`config.mk`:
```
export PLATFORM = asap7
export DESIGN_NAME = rv_instr_stim_gen
export DESIGN_NICKNAME = d
export VERILOG_FILES = /design/src/rtl/rv_instr_stim_gen.sv
export SDC_FILE = /design/constraint.sdc
export NUM_CORES = 1
export LEC_CHECK = 0
export BUFFER_PORTS_ARGS = -buffer_cell BUFx3_ASAP7_75t_R
export CELL_PAD_IN_SITES_DETAIL_PLACEMENT = 0
export CELL_PAD_IN_SITES_GLOBAL_PLACEMENT = 1
export CORE_UTILIZATION = 49
export CORNER = TC
export CTS_CLUSTER_DIAMETER = 20
export DETAILED_ROUTE_END_ITERATION = 8
export PLACE_DENSITY = 0.92
export SYNTH_ARGS = -nofsm -noshare
export SYNTH_HDL_FRONTEND = slang
export SYNTH_SLANG_ARGS = --single-unit
```
`constraint.sdc`:
```
# times in ps, capacitances in fF
create_clock -name clk_i -period 640 [get_ports clk_i]
set_input_delay 64 -clock clk_i [delete_from_list [all_inputs] [get_ports clk_i]]
set_output_delay 64 -clock clk_i [all_outputs]
set_load 1 [all_outputs]
```
`src/rtl/rv_instr_stim_gen.sv`:
```
// rv_instr_stim_gen: RV32I instruction stimulus generator.
// Emits ADD/ADDI/BEQ/JAL instructions decoded from a 32-bit Galois LFSR with a
// programmable weighted mix, over a valid/ready handshake.
// Ports:
//   clk_i, arst_i        clock (rising edge), asynchronous active-high reset
//   start_i              begin a run (sampled in IDLE only)
//   seed_load_i, seed_i  load LFSR seed in IDLE (seed 0 loads 1); wins over start
//   num_instr_i          instructions per run, latched at start; 0 = unbounded
//   instr_valid_o/ready_i handshake; instr_o/instr_type_o decoded from the LFSR
//   busy_o               high while generating
//   done_o               one-cycle pulse after the last instruction of a bounded run
module rv_instr_stim_gen #(
  parameter int          DATA_WIDTH = 32,
  parameter int          DIR_WIDTH  = 5,
  parameter int          ADD_W      = 4,
  parameter int          ADDI_W     = 4,
  parameter int          BEQ_W      = 4,
  parameter int          JAL_W      = 4,
  parameter int          OFF_W      = 8,
  parameter int          CNT_W      = 16,
  parameter logic [31:0] SEED       = 32'hACE1_2025,
  parameter bit          ALLOW_X0   = 1'b1
) (
  input  logic                  clk_i,
  input  logic                  arst_i,
  input  logic                  start_i,
  input  logic                  seed_load_i,
  input  logic [31:0]           seed_i,
  input  logic [CNT_W-1:0]      num_instr_i,
  output logic                  instr_valid_o,
  input  logic                  instr_ready_i,
  output logic [DATA_WIDTH-1:0] instr_o,
  output logic [1:0]            instr_type_o,
  output logic                  busy_o,
  output logic                  done_o
);

  if (ADD_W + ADDI_W + BEQ_W + JAL_W != 16) begin : g_bad_weights
    $error("instruction weights must sum to 16");
  end

  localparam logic [4:0]  T_ADD  = 5'(ADD_W);
  localparam logic [4:0]  T_ADDI = 5'(ADD_W + ADDI_W);
  localparam logic [4:0]  T_BEQ  = 5'(ADD_W + ADDI_W + BEQ_W);
  localparam logic [4:0]  RMASK  = 5'((32'd1 << DIR_WIDTH) - 32'd1);
  localparam logic [31:0] POLY   = 32'h8020_0003;

  typedef enum logic [1:0] {S_IDLE, S_GEN, S_DONE} state_t;

  state_t             state_q;
  logic [31:0]        lfsr_q, lfsr_d;
  logic [CNT_W-1:0]   cnt_q, cnt_d, bound_q;
  logic               valid_q, busy_q, done_q;
  logic               hs;

  assign hs     = valid_q & instr_ready_i;
  assign lfsr_d = {1'b0, lfsr_q[31:1]} ^ (lfsr_q[0] ? POLY : 32'h0);
  assign cnt_d  = cnt_q + CNT_W'(1);

  // ---------------- field decode (combinational from LFSR) ----------------
  logic [4:0]       r5, rd_raw, rd, rs1, rs2;
  logic [OFF_W-1:0] off_raw;
  logic [20:0]      off;
  logic [1:0]       typ;
  logic [31:0]      ins;

  assign r5      = {1'b0, lfsr_q[3:0]};
  assign rd_raw  = lfsr_q[8:4] & RMASK;
  assign rd      = (!ALLOW_X0 && rd_raw == 5'd0) ? 5'd1 : rd_raw;
  assign rs1     = lfsr_q[13:9] & RMASK;
  assign rs2     = lfsr_q[18:14] & RMASK;
  // Word-aligned offset: low two bits always zero, then sign-extended to 21 bits.
  assign off_raw = {lfsr_q[OFF_W+16:19], 2'b00};
  assign off     = {{(21-OFF_W){off_raw[OFF_W-1]}}, off_raw};

  always_comb begin
    typ = 2'd3;
    ins = '0;
    if      (r5 < T_ADD)  typ = 2'd0;
    else if (r5 < T_ADDI) typ = 2'd1;
    else if (r5 < T_BEQ)  typ = 2'd2;
    case (typ)
      2'd0:    ins = {7'b0, rs2, rs1, 3'b000, rd, 7'b0110011};
      2'd1:    ins = {lfsr_q[30:19], rs1, 3'b000, rd, 7'b0010011};
      2'd2:    ins = {off[12], off[10:5], rs2, rs1, 3'b000, off[4:1], off[11], 7'b1100011};
      default: ins = {off[20], off[10:1], off[11], off[19:12], rd, 7'b1101111};
    endcase
  end

  assign instr_o       = ins;
  assign instr_type_o  = typ;
  assign instr_valid_o = valid_q;
  assign busy_o        = busy_q;
  assign done_o        = done_q;

  // ---------------- control FSM ----------------
  always_ff @(posedge clk_i or posedge arst_i) begin
    if (arst_i) begin
      state_q <= S_IDLE;
      lfsr_q  <= SEED;
      cnt_q   <= '0;
      bound_q <= '0;
      valid_q <= 1'b0;
      busy_q  <= 1'b0;
      done_q  <= 1'b0;
    end else begin
      case (state_q)
        S_IDLE: begin
          done_q <= 1'b0;
          if (seed_load_i) begin
            lfsr_q <= (seed_i == 32'h0) ? 32'h1 : seed_i;
          end else if (start_i) begin
            bound_q <= num_instr_i;
            cnt_q   <= '0;
            valid_q <= 1'b1;
            busy_q  <= 1'b1;
            state_q <= S_GEN;
          end
        end
        S_GEN: begin
          if (hs) begin
            lfsr_q <= lfsr_d;
            cnt_q  <= cnt_d;
            // Bound 0 never matches, so unbounded runs wrap the counter freely.
            if (bound_q != '0 && cnt_d == bound_q) begin
              valid_q <= 1'b0;
              busy_q  <= 1'b0;
              done_q  <= 1'b1;
              state_q <= S_DONE;
            end
          end
        end
        S_DONE: begin
          done_q  <= 1'b0;
          state_q <= S_IDLE;
        end
        default: state_q <= S_IDLE;
      endcase
    end
  end

endmodule

```
==> impl_results.md, run 1 <==
- Clock power frac: 0.230
- Reg2reg end: done_o
- Post-synthesis sequential area ratio: 0.4043
- Netlist Area Pre-Place: 63.76 um^2
- Fmax: around 2300 MHz
- I/O Buffers: between 80 and 90
- Max cap viols: 0
- Setup ws final: 207.5 ps
- Routing usage on M2: 0.2033
- Proportion of layout cells with a drive suffix above 1: 0.3480
- Post-Synthesis Cells: between 400 and 500
- Sw Share: 0.3521
- Synth cell types: 30
- Clk pin slew, worst setup/hold paths: 23 ps
- Num CTS Buffers: 9
- Rel. slew slack: 0.3635
- CP max FO: 13
- Gp weighted congestion: 0.5236
- Vias per std cell: slightly above 7
- Htree depth: 3
- Mapped Avg Cell Area: approximately 0.14 um^2
- Setup TNS: 0 ps
- Final Cycle Share: 0.6758
- Synth Register Bits: just under 70
- Slew @ Worst Pin: approximately 200 ps
- Reg2reg setup slack: between 200 and 250 ps
- Min-Delay Path Depth: 2
- Final min period: approximately 430 ps
- Worst Path Required: ~690 ps
- Post-cts sizing count: 0
- Post-synth ARST share: 1.000
- Slew Limit Fails: 0
- Switching Power: 0.1457 mW
- GRT overflow: 0
- PD cells: roughly 5500 nW/um^2
- GR Util M3: 0.1787
- Reg2reg start: cnt_q[0]
- Num ports: 90
- Chip Width: 13.41 um
- Hold_buf cts: 0
- CP Launch Type: flop
- Vias in the first global route: between 4000 and 5000
- Initial DRC Count: 117
- Post-route M2 wirelength: between 400 and 500 um
- CTS Root Cell: BUFx4
- Core area: approximately 130 um^2
- Effective utilization at floorplan: 0.5079
- RSZ-0062 raised after global routing: false
- ANT nets after route: 0
- Hold_sp: num_instr_i[14]
- Most used DFF post-synth: DFFASRHQNx1
- Routed WL: 1281 um
- Crit end category: flop
- # clock sinks: approximately 70
- Diodes inserted: 0
- # setup viols final: 0
- Die area: 179.7 um^2
- Sequential share of power: 0.411
- Commonest non-fill, non-tap cell in the layout: BUFx3
- WL M3: 640 um
- Combinational share of power: 0.359
- P_int: 0.2681 mW
- GRT M4 Usage: 0.02720
- CTS tree: built
- Most frequent cells in the layout: BUFx3 (91), TIEHIx1 (70), NAND2x1 (68), DFFASRHQNx1 (68), AOI21x1 (36)
- Clock tree buffer depth: 2
- Worst-case reg-to-reg path depth: 7
- Filler Cells Inserted: roughly 700
- Post-place setup slack: ~210 ps
- Via count: approximately 4800
- Mean routed wirelength per cell: around 1.9 um
- Wire length on M4: 125 um
- Total track usage: 0.08936
- Syn. warnings: 1
- Clk Latency, worst-skew pair: between 60 and 70 ps
- Status: finished clean
- Pre-antenna DRT Iters: 4
- Layout Nets: between 600 and 700
- Drt drc: 0
- First-pass GRT wire length: ~2100 um
- Hold Path End: bound_q[14]
- Maximum VDD drop: between 0.0015 and 0.002 V
- FP Rows: roughly 40
- Largest net degree at the start of global routing: ~60
- Busiest layer in global routing: M2
- Crit path DAT: approximately 480 ps
- DP HPWL: just under 1000 um
- Area Growth Syn to Fin: 18.96%
- Worst Clk Skew: 4.253 ps
- P_leak: about 59 nW
- Post-CTS Setup Repair Bufs: 0
- Die H: approximately 13 um
- Final Hold Viols: 0
- Hold crit path type: in -> reg
- Crit path kind: reg -> reg
-- worst max-delay path by stage --
stage          startpoint           to  cells past startpoint
2_1_floorplan    cnt_q[2]       done_o                      7
3_3_place_gp     cnt_q[0]       done_o                      7
3_5_place_dp     cnt_q[0]       done_o                      7
4_1_cts         lfsr_q[3]   instr_o[9]                      5
5_1_grt         lfsr_q[3]  instr_o[11]                      5
6_report         cnt_q[0]       done_o                      7
-- cell usage after synthesis, types with 2 or more instances --
cell type | count | area, um^2
DFFASRHQNx1 | 68 | 25.78
NAND2x1 | 68 | 5.949
BUFx2 | 37 | 2.697
AOI21x1 | 36 | 4.199
OA211x2 | 35 | 4.082
INVx1 | 31 | 1.356
OA21x2 | 28 | 2.858
OAI21x1 | 26 | 3.033
AO21x1 | 24 | 2.100
XNOR2x2 | 19 | 3.047
OR4x1 | 13 | 1.327
OR3x1 | 12 | 1.050
AND3x1 | 10 | 0.8748
OR2x2 | 6 | 0.5249
OR5x1 | 6 | 0.6998
AND2x2 | 5 | 0.4374
AND5x1 | 4 | 0.4666
NOR2x1 | 4 | 0.3499
AND4x1 | 3 | 0.3062
NOR3x1 | 3 | 0.4811
OAI22x1 | 3 | 0.4374
AO21x2 | 2 | 0.2041
AO32x1 | 2 | 0.2333
BUFx3 | 2 | 0.1750
BUFx6f | 2 | 0.2916
-- flip-flops by register name, summed over array words and instances, names as in the netlist --
name / count
done_o: 1
state_q: 2
bound_q: 16
cnt_q: 16
lfsr_q: 32
busy_o: 1
-- metrics by stage --
step                std cells  area (um^2)    util  total power, mW  hold WS (ps)
floorplan                 523        66.78       -           0.2801         55.05
global placement          655        73.98  0.5893           0.3203         56.92
detailed placement        655        73.98  0.5893           0.3226         59.72
CTS                       671        75.85  0.6042           0.4152         18.51
global route              671        75.85  0.6042           0.4279         16.56
finish                    671        75.85  0.6042           0.4139         19.13
-- final cells by class --
type | instances | area, um^2 | area share
clock inverters | 4 | 0.3353 | 0.004421
multi-input cells | 313 | 33.42 | 0.4406
well taps | 82 | 2.391 | 0.03153
tie cells | 70 | 3.062 | 0.04037
flip-flops and latches | 68 | 25.78 | 0.3399
clock buffers | 12 | 1.531 | 0.02018
inverters | 31 | 1.371 | 0.01807
repair buffers | 91 | 7.961 | 0.1050
-- logic make-up (layout without fill, tap and decap cells) --
family	count (synthesis)	in the layout	share of synthesized area
xor+xnor	20	20	0.05031
compound gates	157	157	0.2712
simple gates	136	136	0.2026
other cells	1	70	0.0006860
buf+inv	72	138	0.07089
flops	68	68	0.4043
-- worst max-delay path, cell delays in order (launching register included) --
cell	delay, ps
DFFASRHQNx1	98
OR4x1	94
OR5x1	70
XNOR2x2	34
OA21x2	21
AND4x1	35
AND5x2	41
AO21x2	19
-- power by group through the flow --
stage	sequential [mW]	clock, mW	combinational, mW
after detailed placement	0.173	0	0.149
after CTS	0.170	0.0956	0.149
final	0.170	0.0953	0.149
after floorplan	0.161	0	0.119
after global routing	0.172	0.0992	0.156
after global placement	0.173	0	0.148
-- layer usage --
| layer | vias to the layer above | share of wire |
|---|---|---|
| M7 | - | 0 |
| M2 | 2609 | 0.36 |
| M3 | 316 | 0.50 |
| M5 | 0 | 0.040 |
| M6 | 0 | 0 |
| M4 | 58 | 0.098 |
| M1 | 1774 | - |
Note: power is estimated with default switching activity, not from simulation.
==> run 2, diff against run 1 <==
Settings changed: CORE_UTILIZATION 49 to 45, PLACE_DENSITY 0.92 to 0.86.
Clock period 640 ps to 430 ps, I/O delays scaled along.
==> run 2 against run 1 <==
Effect of this change:
- fmax rose by 12%
- flip-flop and latch count did not move
- utilization fell by 4.0 points
- die area rose by 7.6%
- final area rose by 2.1%
- hold slack got worse by 3.1 ps
- via count rose by 0.42%
- global-route usage fell by 0.41 points
- worst setup slack got worse by 170 ps
- critical path type unchanged
- largest power group unchanged
==> impl_results.md, run 2 (same netlist as run 1, synthesis figures left out) <==
- Crit path DAT: 432 ps (was 478 ps)
- Via count: 4777 (was 4757)
- Setup ws final: 42.44 ps (was 207.5 ps)
- Core area: 137.3 um^2 (was 125.5 um^2)
- Clk pin slew, worst setup/hold paths: 21 ps (was 23 ps)
- Crit path largest cell delay: 81 ps (was 98 ps)
- Crit-path cells: OR4x1 -> OR5x1 -> XNOR2x2 -> OA21x2 -> AND4x1 -> AND5x2 -> AO21x2 (unchanged)
- Max FFs per register: 32 (unchanged)
- First-pass GRT wire length: 2161 um (was 2078 um)
- Routed WL: 1309 um (was 1281 um)
- Biggest regs: lfsr_q x32, bound_q x16, cnt_q x16 (unchanged)
- Register area: 25.78 um^2 (unchanged)
- Max cap viols: 0 (unchanged)
- Post-place setup slack: 48.39 ps (was 214.8 ps)
- Chip Width: 13.90 um (was 13.41 um)
- CTS Root Cell: BUFx4 (unchanged)
- Num CTS Buffers: 9 (unchanged)
- CP max FO: 13 (unchanged)
- Clk Latency, worst-skew pair: 62 ps (was 63 ps)
- Proportion of layout cells with a drive suffix above 1: 0.3695 (was 0.3480)
- Layout Nets: 659 (was 637)
- Final Cycle Share: 0.9013 (was 0.6758)
- Setup TNS: 0 ps (unchanged)
- Htree depth: 3 (unchanged)
- Post-cts sizing count: 0 (unchanged)
- Clock tree buffer depth: 2 (unchanged)
- Hold crit path type: in -> async (was in -> reg)
- Total power: 0.6075 mW (was 0.4139 mW)
- Worst-case reg-to-reg path depth: 7 (unchanged)
- Worst Path Required: 475 ps (was 686 ps)
- Maximum VDD drop: 0.002409 V (was 0.001569 V)
- Footprint of the multi-input gates: 33.42 um^2 (unchanged)
- WHS: 16.05 ps (was 19.13 ps)
- Status: finished clean (unchanged)
- Crit end category: flop (unchanged)
- DP HPWL: 993.6 um (was 968.1 um)
- Fmax: 2580 MHz (was 2312 MHz)
- Filler Cells Inserted: 757 (was 685)
- Rel. slew slack: 0.3862 (was 0.3635)
- Num ports: 90 (unchanged)
- Largest reg by FF count: lfsr_q (unchanged)
- Effective utilization at floorplan: 0.4644 (was 0.5079)
- Vias per std cell: 6.873 (was 7.089)
- FP Rows: 43 (was 41)
- P_leak: 61.05 nW (was 59.38 nW)
- Pre-antenna DRT Iters: 4 (unchanged)
- I/O Buffers: 87 (unchanged)
- Slowest-stage cell, CP: OR4x1 (was DFFASRHQNx1)
- Slew Limit Fails: 0 (unchanged)
- Area Growth Syn to Fin: 21.47% (was 18.96%)
- Most frequent cells in the layout: BUFx3 (95), TIEHIx1 (70), NAND2x1 (68), DFFASRHQNx1 (68), AOI21x1 (36) (was BUFx3 (91), TIEHIx1 (70), NAND2x1 (68), DFFASRHQNx1 (68), AOI21x1 (36))
- RSZ-0062 raised after global routing: false (unchanged)
- Die H: 13.90 um (was 13.41 um)
- Util after Layout: 0.5641 (was 0.6042)
- Final min period: 387.6 ps (was 432.5 ps)
- Worst Clk Skew: 3.998 ps (was 4.253 ps)
- ANT nets after route: 0 (unchanged)
- Total track usage: 0.08530 (was 0.08936)
- CP Launch Type: flop (unchanged)
- Die area: 193.3 um^2 (was 179.7 um^2)
- CTS tree: built (unchanged)
- Initial DRC Count: 83 (was 117)
- Largest net degree at the start of global routing: 52 (was 61)
- PD cells: 7844 nW/um^2 (was 5457 nW/um^2)
- Diodes inserted: 0 (unchanged)
- Cell count after placement: 665 (was 655)
- Final Hold Viols: 0 (unchanged)
- Gp weighted congestion: 0.5264 (was 0.5236)
- GRT overflow: 0 (unchanged)
- Placed inst area: 74.74 um^2 (was 73.98 um^2)
- # clock sinks: 68 (unchanged)
- # setup viols final: 0 (unchanged)
- Design area: 77.45 um^2 (was 75.85 um^2)
- Drt drc: 0 (unchanged)
- Layout Cells excl Fill: 695 (was 671)
- Slew @ Worst Pin: 196.4 ps (was 203.7 ps)
- Commonest non-fill, non-tap cell in the layout: BUFx3 (unchanged)
- Mean routed wirelength per cell: 1.883 um (was 1.909 um)
- Vias in the first global route: 4530 (was 4303)
- Crit path kind: reg -> reg (unchanged)
-- run 2: changes by cell type in the layout (fill, tap and decap cells not counted), sizes merged --
cell,change
BUF,+23
INV,-3
-- run 2: what timing repair did --
action                                 CTS  global route
endpoints found under the hold margin   13             3
hold buffers                            13             3
setup buffers                            0             0
-- run 2: report_power, final --
group	total (mW)	leakage, nW	internal [mW]	switching (mW)
Combinational	0.241	46.5	0.132	0.109
Clock	0.123	1.90	0.0624	0.0609
Sequential	0.244	12.7	0.203	0.0403
-- run 2: metal layers --
| layer | global-route usage | wire (um) |
|---|---|---|
| M7 | 0 | 0 |
| M2 | 0.1826 | 470 |
| M4 | 0.02585 | 99 |
| M6 | 0 | 0 |
| M5 | 0.02804 | 47 |
| M3 | 0.1799 | 691 |
-- run 2: worst max-delay path, delay by kind of cell, from the launching register on --
family	cells	cell delay (ps)
simple gates	4	229
flops	1	64
compound gates	2	40
xor+xnor	1	34
-- run 2: area by class of cell --
cell class,count,area share
clock buffers,13,0.01901
clock inverters,1,0.0009413
flip-flops and latches,68,0.3328
well taps,86,0.03238
inverters,31,0.01770
multi-input cells,313,0.4315
repair buffers,113,0.1261
tie cells,70,0.03953
-- run 2: worst paths after layout --
| path | from | endpoint | slack, ps |
|---|---|---|---|
| worst max-delay path | cnt_q[3] | done_o | 42 |
| worst min-delay path | arst_i | lfsr_q[25] | 16 |
| worst max register to register | cnt_q[3] | done_o | 42 |
| worst min register to register | busy_o | busy_o | 58 |
| max in group asynchronous | arst_i | cnt_q[0] | 281 |
| min in group clk_i | num_instr_i[1] | bound_q[1] | 17 |
